--- src/rtl/pc_seq_pkg.sv ---
// pc_seq_pkg -- shared definitions for the PC sequencer.
//   state_t          : sequencer FSM states (BOOT, RUN, STALL)
//   WORD_BYTES       : bytes per instruction word (sequential PC step)
//   DEFAULT_RESET_PC : default fetch address loaded by reset
package pc_seq_pkg;

  typedef enum logic [1:0] {
    BOOT  = 2'd0,
    RUN   = 2'd1,
    STALL = 2'd2
  } state_t;

  localparam logic [31:0] WORD_BYTES       = 32'd4;
  localparam logic [31:0] DEFAULT_RESET_PC = 32'h0000_0000;

endpackage

--- src/rtl/pc_target_calc.sv ---
// pc_target_calc -- purely combinational next-address arithmetic.
// Ports:
//   pc     in  [31:0] current fetch address
//   offset in  [7:0]  signed word offset for jump/branch
//   seq4   out [31:0] pc + 4 (mod 2^32)
//   target out [31:0] seq4 + sign-extended offset * 4 (mod 2^32, silent wrap)
module pc_target_calc
  import pc_seq_pkg::*;
(
  input  logic [31:0] pc,
  input  logic [7:0]  offset,
  output logic [31:0] seq4,
  output logic [31:0] target
);

  logic [31:0] byte_offset;

  // Word offset -> byte offset: sign-extend and scale by WORD_BYTES (4).
  assign byte_offset = {{22{offset[7]}}, offset, 2'b00};
  assign seq4        = pc + WORD_BYTES;
  assign target      = seq4 + byte_offset;

endmodule

--- src/rtl/pc_sequencer.sv ---
// pc_sequencer -- program counter sequencer with stall handling and a
// one-entry pending-redirect register.
// Ports:
//   clk            in       system clock, rising edge
//   reset          in       synchronous active-high reset
//   busywait       in       memory busy: PC must hold
//   jump           in       unconditional relative jump request
//   branch_eq      in       branch request taken when zero=1
//   branch_ne      in       branch request taken when zero=0
//   zero           in       ALU zero flag of the current instruction
//   offset         in [7:0] signed word offset for jump/branch
//   pc             out[31:0] current fetch address (registered)
//   pc_valid       out      pc holds a fetchable address (registered)
//   redirect       out      one-cycle pulse after a taken redirect (registered)
//   dbg_state      out[1:0] current FSM state (state_t encoding)
//   dbg_pend_valid out      pending-redirect register valid bit
//
// Flow control: there is no valid/ready pair here. busywait is the only
// back-pressure; while it is high the PC holds and any taken request is
// parked in the pending register (first request wins) until release.
module pc_sequencer
  import pc_seq_pkg::*;
#(
  parameter logic [31:0] RESET_PC = DEFAULT_RESET_PC
) (
  input  logic        clk,
  input  logic        reset,
  input  logic        busywait,
  input  logic        jump,
  input  logic        branch_eq,
  input  logic        branch_ne,
  input  logic        zero,
  input  logic [7:0]  offset,
  output logic [31:0] pc,
  output logic        pc_valid,
  output logic        redirect,
  output logic [1:0]  dbg_state,
  output logic        dbg_pend_valid
);

  state_t      state_q, state_d;
  logic [31:0] pc_q, pc_d;
  logic        pc_valid_q, pc_valid_d;
  logic        redirect_q, redirect_d;
  logic        pend_valid_q, pend_valid_d;
  logic [31:0] pend_target_q, pend_target_d;

  logic [31:0] seq4;
  logic [31:0] target;
  logic        taken;

  pc_target_calc u_target_calc (
    .pc     (pc_q),
    .offset (offset),
    .seq4   (seq4),
    .target (target)
  );

  // Several requests at once still collapse to a single redirect to target.
  assign taken = jump | (branch_eq & zero) | (branch_ne & ~zero);

  always_ff @(posedge clk) begin
    if (reset) begin
      state_q       <= BOOT;
      pc_q          <= RESET_PC;
      pc_valid_q    <= 1'b0;
      redirect_q    <= 1'b0;
      pend_valid_q  <= 1'b0;
      pend_target_q <= 32'h0000_0000;
    end else begin
      state_q       <= state_d;
      pc_q          <= pc_d;
      pc_valid_q    <= pc_valid_d;
      redirect_q    <= redirect_d;
      pend_valid_q  <= pend_valid_d;
      pend_target_q <= pend_target_d;
    end
  end

  always_comb begin
    state_d       = state_q;
    pc_d          = pc_q;
    pc_valid_d    = pc_valid_q;
    redirect_d    = 1'b0;
    pend_valid_d  = pend_valid_q;
    pend_target_d = pend_target_q;

    unique case (state_q)
      // One cycle with the reset PC marked invalid; requests are ignored.
      BOOT: begin
        state_d    = RUN;
        pc_valid_d = 1'b1;
      end

      RUN: begin
        pc_valid_d = 1'b1;
        if (busywait) begin
          state_d = STALL;
          if (taken) begin
            pend_valid_d  = 1'b1;
            pend_target_d = target;
          end
        end else begin
          pc_d       = taken ? target : seq4;
          redirect_d = taken;
        end
      end

      STALL: begin
        pc_valid_d = 1'b1;
        if (busywait) begin
          // Only an empty pending register accepts a request.
          if (taken && !pend_valid_q) begin
            pend_valid_d  = 1'b1;
            pend_target_d = target;
          end
        end else begin
          state_d      = RUN;
          pend_valid_d = 1'b0;
          if (pend_valid_q) begin
            pc_d       = pend_target_q;
            redirect_d = 1'b1;
          end else if (taken) begin
            pc_d       = target;
            redirect_d = 1'b1;
          end else begin
            pc_d = seq4;
          end
        end
      end

      default: begin
        state_d = BOOT;
      end
    endcase
  end

  assign pc             = pc_q;
  assign pc_valid       = pc_valid_q;
  assign redirect       = redirect_q;
  assign dbg_state      = state_q;
  assign dbg_pend_valid = pend_valid_q;

endmodule

--- config.mk ---
export PLATFORM = asap7
export DESIGN_NAME = pc_sequencer
export DESIGN_NICKNAME = d
export VERILOG_FILES = /design/src/rtl/pc_seq_pkg.sv /design/src/rtl/pc_target_calc.sv /design/src/rtl/pc_sequencer.sv
export SDC_FILE = /design/constraint.sdc
export NUM_CORES = 1
export LEC_CHECK = 0
export BUFFER_PORTS_ARGS = -buffer_cell BUFx4_ASAP7_75t_R
export CORE_MARGIN = 0.75
export CORE_UTILIZATION = 60
export CORNER = TC
export CTS_CLUSTER_DIAMETER = 15
export CTS_CLUSTER_SIZE = 12
export DETAILED_ROUTE_END_ITERATION = 8
export PLACE_DENSITY = 0.81
export SLEW_MARGIN = 15
export SYNTH_ARGS = -nofsm -noshare
export SYNTH_HDL_FRONTEND = slang
export SYNTH_SLANG_ARGS = --single-unit
--- constraint.sdc ---
# times in ps, capacitances in fF
create_clock -name clk -period 1375 [get_ports clk]
set_input_delay 137.5 -clock clk [delete_from_list [all_inputs] [get_ports clk]]
set_output_delay 137.5 -clock clk [all_outputs]
set_load 3 [all_outputs]
==> results of run 1 <==
## worst paths after layout
check | end | depth (start not counted)
max | pc[30] | 10
max reg2reg | pc[30] | 10
min | pend_target_q[30] | 2
min reg2reg | pend_target_q[30] | 2
## worst max-delay path, stage by stage, from the launching register on
cell	delay (ps)
DFFHQNx1	93
OR5x1	107
OR4x1	76
OR3x1	64
OR3x1	57
OR4x1	42
OA211x2	38
OA33x2	37
OA21x2	22
XNOR2x1	25
AOI211x1	17
## cell type report
class / count / area [µm²]
multi-input combinational: 689 / 78.15
fill: 996 / 63.45
sequential: 69 / 20.12
timing repair buffer: 56 / 5.701
inverter: 77 / 3.368
tap: 98 / 2.858
clock inverter: 7 / 1.895
clock buffer: 9 / 0.9185
## cell usage in the layout, fill, tap and decap left out, drive strengths merged, types with 5 or more instances in the layout
cell | synthesis | final
OR2 | 23 | 23
OR4 | 28 | 28
OAI21 | 18 | 18
NAND3 | 6 | 6
AND2 | 39 | 39
OA31 | 5 | 5
AND3 | 27 | 27
CKINVDC | 0 | 5
OA22 | 5 | 5
INV | 77 | 79
OA211 | 73 | 73
NOR3 | 8 | 8
XOR2 | 12 | 12
XNOR2 | 75 | 75
AO21 | 56 | 56
OR3 | 54 | 54
AOI21 | 14 | 14
AO211 | 5 | 5
BUF | 77 | 65
AND5 | 6 | 6
AND4 | 13 | 13
OR5 | 6 | 6
AOI211 | 9 | 9
AO221 | 15 | 15
AO22 | 5 | 5
DFFHQN | 69 | 69
OA21 | 53 | 53
AOI22 | 7 | 7
NAND2 | 76 | 76
NOR2 | 30 | 30
AO32 | 7 | 7
## power by group
group          total (mW)  switching, mW  internal, mW  leakage [nW]
sequential         0.0775         0.0102        0.0672          15.4
clock              0.0461         0.0300        0.0161          2.23
combinational       0.110         0.0513        0.0585          76.8
## through the flow
stage                     std cells  instance area (µm²)  util (%)  power (mW)  setup WS [ps]
final                          1005                113.0     64.04      0.2334          774.2
after CTS                      1005                113.0     64.04      0.2327          782.5
after global routing           1005                113.0     64.04      0.2404          759.9
after floorplan                 912                107.5         -      0.1756          893.1
after global placement          989                110.2     62.45      0.1883          776.6
after detailed placement        989                110.2     62.45      0.1889          767.6
## state kept, by name, indices dropped and copies added (netlist names)
register        cells
redirect            1
pend_target_q      32
pc                 32
dbg_state           2
dbg_pend_valid      1
pc_valid            1
## metal layers
metal | vias up | part of all wire (%)
M2 | 4679 | 37
M6 | 0 | 0
M1 | 3221 | -
M4 | 52 | 10
M5 | 0 | 1.9
M3 | 560 | 51
M7 | - | 0
## synthesized netlist by cell type (all sizes together)
library cell	n
NAND2	76
OA21	53
AO33	2
OA31	5
AOI21	14
AO211	5
OAI21	18
AND3	27
OR5	6
NAND3	6
AO31	4
AO21	56
OA22	5
OR3	54
FA	2
AND2	39
NOR2	30
AOI211	9
AND5	6
INV	77
AO221	15
BUF	77
XOR2	12
AND4	13
AOI221	1
OR2	23
MAJ	1
AO22	5
AO222	2
NOR3	8
OR4	28
AO32	7
XNOR2	75
DFFHQN	69
OA211	73
AOI22	7
OA33	2
## kinds of logic after synthesis
family / after synthesis
simple gates: 316
compound gates: 283
buf+inv: 154
xor+xnor: 87
flops: 69
fa+ha+maj: 3
==> summary.md, run 1 <==
| Metric | Value |
|---|---|
| Status | `finished clean` |
| Std-Cell Rows | `49` |
| Post_cts resized | `0` |
| Top cell type by total area after synthesis | `DFFHQNx1` |
| Diode count | `0` |
| M2 track demand over resource | `30.52%` |
| Die Y | `14.88 µm` |
| Syn Area/Cell | `0.1178 µm²` |
| Sequential fraction of the synthesis area | `18.72%` |
| Worst Path Max Fanout | `14` |
| Clock Sinks | `69` |
| Worst R2R Start | `pc[2]` |
| Post-synth design cell area | `107.5 µm²` |
| Final Net Count | `919` |
| Hold WS | `65.63 ps` |
| Overall global routing resource usage | `13.09%` |
| Fin crit share | `43.70%` |
| Io pins | `52` |
| Core Region | `176.5 µm²` |
| Fin Clk Skew | `4.922 ps` |
| Share of cells above drive strength 1 | `40.57%` |
| Critical Path Start | `pc[2]` |
| CTS Buffer Depth | `2` |
| Busiest layer in global routing | `M2` |
| Die X | `14.88 µm` |
| Drt total wl | `2.412 mm` |
| Largest family of logic cells by synthesized area | `compound AO/OA/AOI/OAI gates` |
| DRC violations left | `0` |
| Starting density of the core | `60.89%` |
| Largest net degree at the start of global routing | `68` |
| Post-DP HPWL | `1.735 mm` |
| Post-CTS Repair Setup Buffers | `0` |
| VDD IR-drop max | `621.7 µV` |
| M4 usage | `2.194%` |
| M2 Wirelength | `888 µm` |
| Pins over their slew limit | `0` |
| Area grow syn2layout | `5.170%` |
| Max frequency | `1664 MHz` |
| Routed WL per cell | `2.400 µm` |
| Netlist cell types | `43` |
| Synthesized instance count | `912` |
| Via-to-Cell Ratio | `8.470` |
| Max cap viols | `0` |
| IO buf count | `51` |
| Net Count, Synth | `929` |
| CP startpoint kind | `flop` |
| Post-synthesis compound-gate area fraction | `31.52%` |
| Flops & latches, synth | `69` |
| CTS tree | `done` |
| CP Data Arrival Time | `654 ps` |
| Vias in the first global route | `7478` |
| Number of hold buffers added after CTS | `0` |
| GR Util M3 | `27.56%` |
| PwrDens | `2065 nW/µm²` |
| Antenna viol nets, final | `0` |
| Clk Latency, worst-skew pair | `68 ps` |
| CTS Buf Count | `9` |
| 1st-pass router iterations | `4` |
| Final setup viols | `0` |
| Full die area | `221.5 µm²` |
| RSZ-0062 raised after global routing | `false` |
| Kind of critical path | `flop to flop` |
| Pleak | `94.50 nW` |
| Hold path startpoint | `pend_target_q[30]` |
| Ys Warns | `1` |
| Top cells by area, synth | `DFFHQNx1, XNOR2x2, OA211x2` |
| Setup TNS | `0 ps` |
| DR WL M4 | `249 µm` |
| H-tree level count | `3` |
| Drt first-iter violations | `280` |
| Min Clock Period, post-route | `600.8 ps` |
| Clk root buf | `BUFx4` |
| Share of the synthesized area in the top cell type | `18.72%` |
| FF-to-FF setup slack | `774 ps` |
| GR Overflow Total | `0` |
| GPL Wtd Cong | `0.5968` |
| Pin slew with the least headroom to its limit | `227.3 ps` |
| DR WL M3 | `1.227 mm` |
| Crit end category | `flop` |
| Max_slew headroom | `28.98%` |
| Adder-cell area share of the yosys netlist | `0.5020%` |
| Simple-gate portion of the synthesized area | `27.63%` |
| XOR/XNOR share of the synthesized area | `13.08%` |
| Hold WC Path Type | `flop to flop` |
| Clock-pin slew on the worst setup and hold paths | `30 ps` |
| Endpoints failing hold | `0` |
| First-pass GRT wire length | `3.796 mm` |
| Worst Path Required | `1428 ps` |
| Via Count | `8512` |
Note: power is estimated with default switching activity, not from simulation.
==> run 2: changes to the inputs <==
- CORE_UTILIZATION: 60 -> 56
- PLACE_DENSITY: 0.81 -> 0.79
- clock period: 1375 -> 500 ps (I/O delays scaled with it)
==> summary.md, run 2 (synthesis results as in run 1) <==
| Metric | Value |
|---|---|
| Dpl cells | `1039` |
| Starting density of the core | `56.45%` |
| Min Clock Period, post-route | `478.2 ps` |
| Fin crit share | `95.64%` |
| Overall global routing resource usage | `13.03%` |
| Kind of critical path | `flop to flop` |
| Crit end category | `flop` |
| Clk root buf | `BUFx4` |
| Final setup viols | `0` |
| CP Data Arrival Time | `531 ps` |
| 1st-pass router iterations | `4` |
| Share of cells above drive strength 1 | `43.38%` |
| Final std cells w/o fill | `1054` |
| Vias in the first global route | `7806` |
| Most common cell after layout, fill and taps aside | `INVx1` |
| Drt first-iter violations | `290` |
| Pleak | `102.5 nW` |
| Worst Path Required | `553 ps` |
| Post-DP HPWL | `1.883 mm` |
| Full die area | `235.7 µm²` |
| Core Region | `190.4 µm²` |
| CTS Buf Count | `9` |
| Overall Power | `632.5 µW` |
| Die X | `15.35 µm` |
| Hold WC Path Type | `primary input to flop` |
| GR Overflow Total | `0` |
| Die Y | `15.35 µm` |
| Area grow syn2layout | `7.991%` |
| Antenna viol nets, final | `0` |
| Post_cts resized | `0` |
| IO buf count | `51` |
| GPL Wtd Cong | `0.6149` |
| PwrDens | `5451 nW/µm²` |
| Largest net degree at the start of global routing | `47` |
| Via-to-Cell Ratio | `8.251` |
| RSZ-0062 raised after global routing | `false` |
| Io pins | `52` |
| Worst Path Max Fanout | `14` |
| Max_slew headroom | `47.04%` |
| CTS tree | `done` |
| Clk Latency, worst-skew pair | `65 ps` |
| Clock Sinks | `69` |
| Clock-pin slew on the worst setup and hold paths | `23 ps` |
| Final Net Count | `965` |
| Max cap viols | `0` |
| CP startpoint kind | `flop` |
| Fin Clk Skew | `4.234 ps` |
| First-pass GRT wire length | `3.887 mm` |
| Pin slew with the least headroom to its limit | `169.5 ps` |
| Setup TNS | `0 ps` |
| DRC violations left | `0` |
| H-tree level count | `3` |
| VDD IR-drop max | `1630 µV` |
| Via Count | `8697` |
| Diode count | `0` |
| Drt total wl | `2.495 mm` |
| Routed WL per cell | `2.367 µm` |
| Pins over their slew limit | `0` |
| Status | `finished clean` |
| Endpoints failing hold | `0` |
| Number of hold buffers added after CTS | `0` |
| Commonest cells after routing, fill and taps aside | `INVx1, NAND2x1, OA211x2` |
| Max frequency | `2091 MHz` |
| Std-Cell Rows | `51` |
| Post-CTS Repair Setup Buffers | `0` |
| CTS Buffer Depth | `2` |
-- run 2: cell count changes in the layout (fill, tap and decap cells not counted) --
cell          before  now
CKINVDCx6p67       2    0
INVx6              2    0
CKINVDCx8          1    0
BUFx3              4   46
BUFx4f             0    2
CKINVDCx5p33       2    0
INVx3              0    2
BUFx2              0    1
BUFx6f             1    5
INVx5              0    1
-- run 2: path summary, 6_finish.rpt --
kind	startpoint	end	slack (ps)	cells past startpoint
setup reg to reg	pc[4]	pc[19]	22	11
hold reg to reg	pend_target_q[26]	pend_target_q[26]	66	2
hold / removal	busywait	dbg_state[1]	12	2
setup / recovery	pc[4]	pc[19]	22	11
-- run 2: layout make-up --
class / instances / area (µm²)
clock buffer: 12 / 1.225
clock inverter: 3 / 0.2479
fill: 1061 / 74.31
inverter: 77 / 3.368
multi-input combinational: 689 / 78.15
sequential: 69 / 20.12
tap: 102 / 2.974
timing repair buffer: 102 / 9.958
-- run 2: metrics by stage --
| stage | setup WS (ps) | util (%) | hold WS (ps) | area, µm² |
|---|---|---|---|---|
| floorplan | 30.37 | - | 51.85 | 107.5 |
| CTS | 25.21 | 60.96 | 9.779 | 116.0 |
| finish | 21.81 | 60.96 | 11.75 | 116.0 |
| detailed placement | 24.61 | 60.19 | 65.56 | 114.6 |
| global route | 10.48 | 60.96 | 9.634 | 116.0 |
| global placement | 27.59 | 60.19 | 64.86 | 114.6 |
-- run 2: routing by layer --
metal	vias to the layer above	routed length, µm	GRT usage [%]
M5	0	42	1.995
M4	65	278	3.028
M3	605	1288	27.73
M6	0	0	0
M1	3316	-	-
M2	4711	885	29.96
M7	-	0	0
-- run 2: report_power, final --
| group | internal [mW] | leakage (nW) | total (mW) | switching, mW |
|---|---|---|---|---|
| Clock | 0.0444 | 1.70 | 0.106 | 0.0614 |
| Combinational | 0.169 | 85.4 | 0.328 | 0.158 |
| Sequential | 0.185 | 15.4 | 0.199 | 0.0142 |
-- run 2: critical path: stages, from the launching register on --
cell and delay [ps]:
DFFHQNx1 62, OR5x1 53, BUFx6f 27, OR3x1 63, OAI21x1 39, AND2x2 35
XNOR2x1 25, OR4x1 43, OA211x2 36, OA211x2 38, OAI21x1 12, OA211x2 28
==> run 3: changes to the inputs <==
- CORE_UTILIZATION: 56 -> 60
- PLACE_DENSITY: 0.79 -> 0.81
- clock period: 500 -> 590 ps (I/O delays scaled with it)
==> summary.md, run 3 (synthesis results as in run 1) <==
| Metric | Value |
|---|---|
| Status | `finished clean` |
| Largest net degree at the start of global routing | `47` |
| Setup ws final | `43.41 ps` |
| Kind of critical path | `flop to flop` |
| Post-DP HPWL | `1.782 mm` |
| Max_slew headroom | `29.97%` |
| PwrDens | `5044 nW/µm²` |
| Share of cells above drive strength 1 | `41.60%` |
| Final setup viols | `0` |
| Drt first-iter violations | `273` |
| Pin slew with the least headroom to its limit | `224.1 ps` |
| Fin Clk Skew | `5.540 ps` |
| Clock-pin slew on the worst setup and hold paths | `29 ps` |
| Diode count | `0` |
| Core Region | `176.5 µm²` |
| Routed WL per cell | `2.406 µm` |
| Clk root buf | `BUFx4` |
| First-pass GRT wire length | `3.786 mm` |
| RSZ-0062 raised after global routing | `false` |
| Min Clock Period, post-route | `546.6 ps` |
| VDD IR-drop max | `1772 µV` |
| Die Y | `14.88 µm` |
| Worst R2R Start | `pc[6]` |
| Clk Latency, worst-skew pair | `67 ps` |
| Fin crit share | `92.64%` |
| CP endpoint | `pc[19]` |
| Post_cts resized | `0` |
| CP startpoint kind | `flop` |
| Via Count | `8738` |
| Endpoints failing hold | `0` |
| 1st-pass router iterations | `4` |
| Number of hold buffers added after CTS | `0` |
| Final std cells w/o fill | `1021` |
| Antenna viol nets, final | `0` |
| Overall global routing resource usage | `13.16%` |
| IO buf count | `51` |
| Via-to-Cell Ratio | `8.558` |
| DRC violations left | `0` |
| Final Net Count | `935` |
| Dpl cells | `1005` |
| Worst Reg-to-Reg Cells | `10` |
| Area grow syn2layout | `6.539%` |
| Worst Path Max Fanout | `14` |
| Pins over their slew limit | `0` |
| Post-CTS Repair Setup Buffers | `0` |
| Full die area | `221.5 µm²` |
| H-tree level count | `3` |
| CTS Buf Count | `9` |
| Setup TNS | `0 ps` |
| FF-to-FF setup slack | `43 ps` |
| GR Overflow Total | `0` |
| Die X | `14.88 µm` |
| Pre-CTS WS | `54.02 ps` |
| R2r endpoint | `pc[19]` |
| Std-Cell Rows | `49` |
| Critical Path Start | `pc[6]` |
| Crit end category | `flop` |
| CP Data Arrival Time | `599 ps` |
| Hold WC Path Type | `primary input to flop` |
| Drt total wl | `2.457 mm` |
| CTS tree | `done` |
| CTS Buffer Depth | `2` |
| Vias in the first global route | `7532` |
| Commonest cells after routing, fill and taps aside | `INVx1, NAND2x1, OA211x2` |
| Io pins | `52` |
| GPL Wtd Cong | `0.5974` |
| Starting density of the core | `60.89%` |
| Max cap viols | `0` |
| Clock Sinks | `69` |
| Max frequency | `1830 MHz` |
| Worst Path Required | `643 ps` |
| Most common cell after layout, fill and taps aside | `INVx1` |
| Pleak | `98.29 nW` |
[run 3: worst min path at each step]
stage | from | end | slack, ps | cells past startpoint
2_1_floorplan | busywait | dbg_state[1] | 61 | 1
3_3_place_gp | pend_target_q[30] | pend_target_q[30] | 65 | 2
3_5_place_dp | pend_target_q[24] | pend_target_q[24] | 65 | 2
4_1_cts | busywait | dbg_state[1] | 16 | 2
5_1_grt | busywait | dbg_state[1] | 13 | 2
6_report | busywait | dbg_state[1] | 16 | 2
[run 3: per-layer routing]
layer | vias to the layer above | track usage (%) | wire length (µm)
M6 | 0 | 0 | 0
M4 | 54 | 1.876 | 255
M3 | 615 | 27.46 | 1259
M7 | - | 0 | 0
M1 | 3256 | - | -
M2 | 4813 | 31.43 | 899
M5 | 0 | 2.641 | 42
[run 3: final cells by class]
type,count,area [µm²]
flip-flops and latches,69,20.12
clock inverters,4,0.8894
clock buffers,12,1.997
well taps,98,2.858
fillers,968,61.98
repair buffers,72,7.100
inverters,77,3.368
multi-input cells,689,78.15
[run 3: worst max-delay path: stages (launching register included)]
cell and delay [ps]:
DFFHQNx1 76, OR5x1 104, OR2x2 58, OR3x1 51
AND2x2 37, XNOR2x1 37, OR4x1 45, OA211x2 36
OA211x2 38, OAI21x1 11, OA211x2 32
[run 3: power by group]
group / internal [mW] / total (mW) / switching [mW]
clock network: 0.0732 / 0.136 / 0.0625
logic: 0.140 / 0.269 / 0.129
registers: 0.157 / 0.173 / 0.0158
total: 0.370 / 0.577 / 0.208
[run 3: per-stage QoR]
stage / hold WS [ps] / cell area (µm²) / utilization, % / power [mW]
after CTS: 15.82 / 114.5 / 64.88 / 0.5759
after floorplan: 60.85 / 107.5 / - / 0.4092
after detailed placement: 65.48 / 111.6 / 63.24 / 0.4445
after global placement: 64.71 / 111.6 / 63.24 / 0.4431
after global routing: 12.53 / 114.5 / 64.88 / 0.5934
final: 15.71 / 114.5 / 64.88 / 0.5774
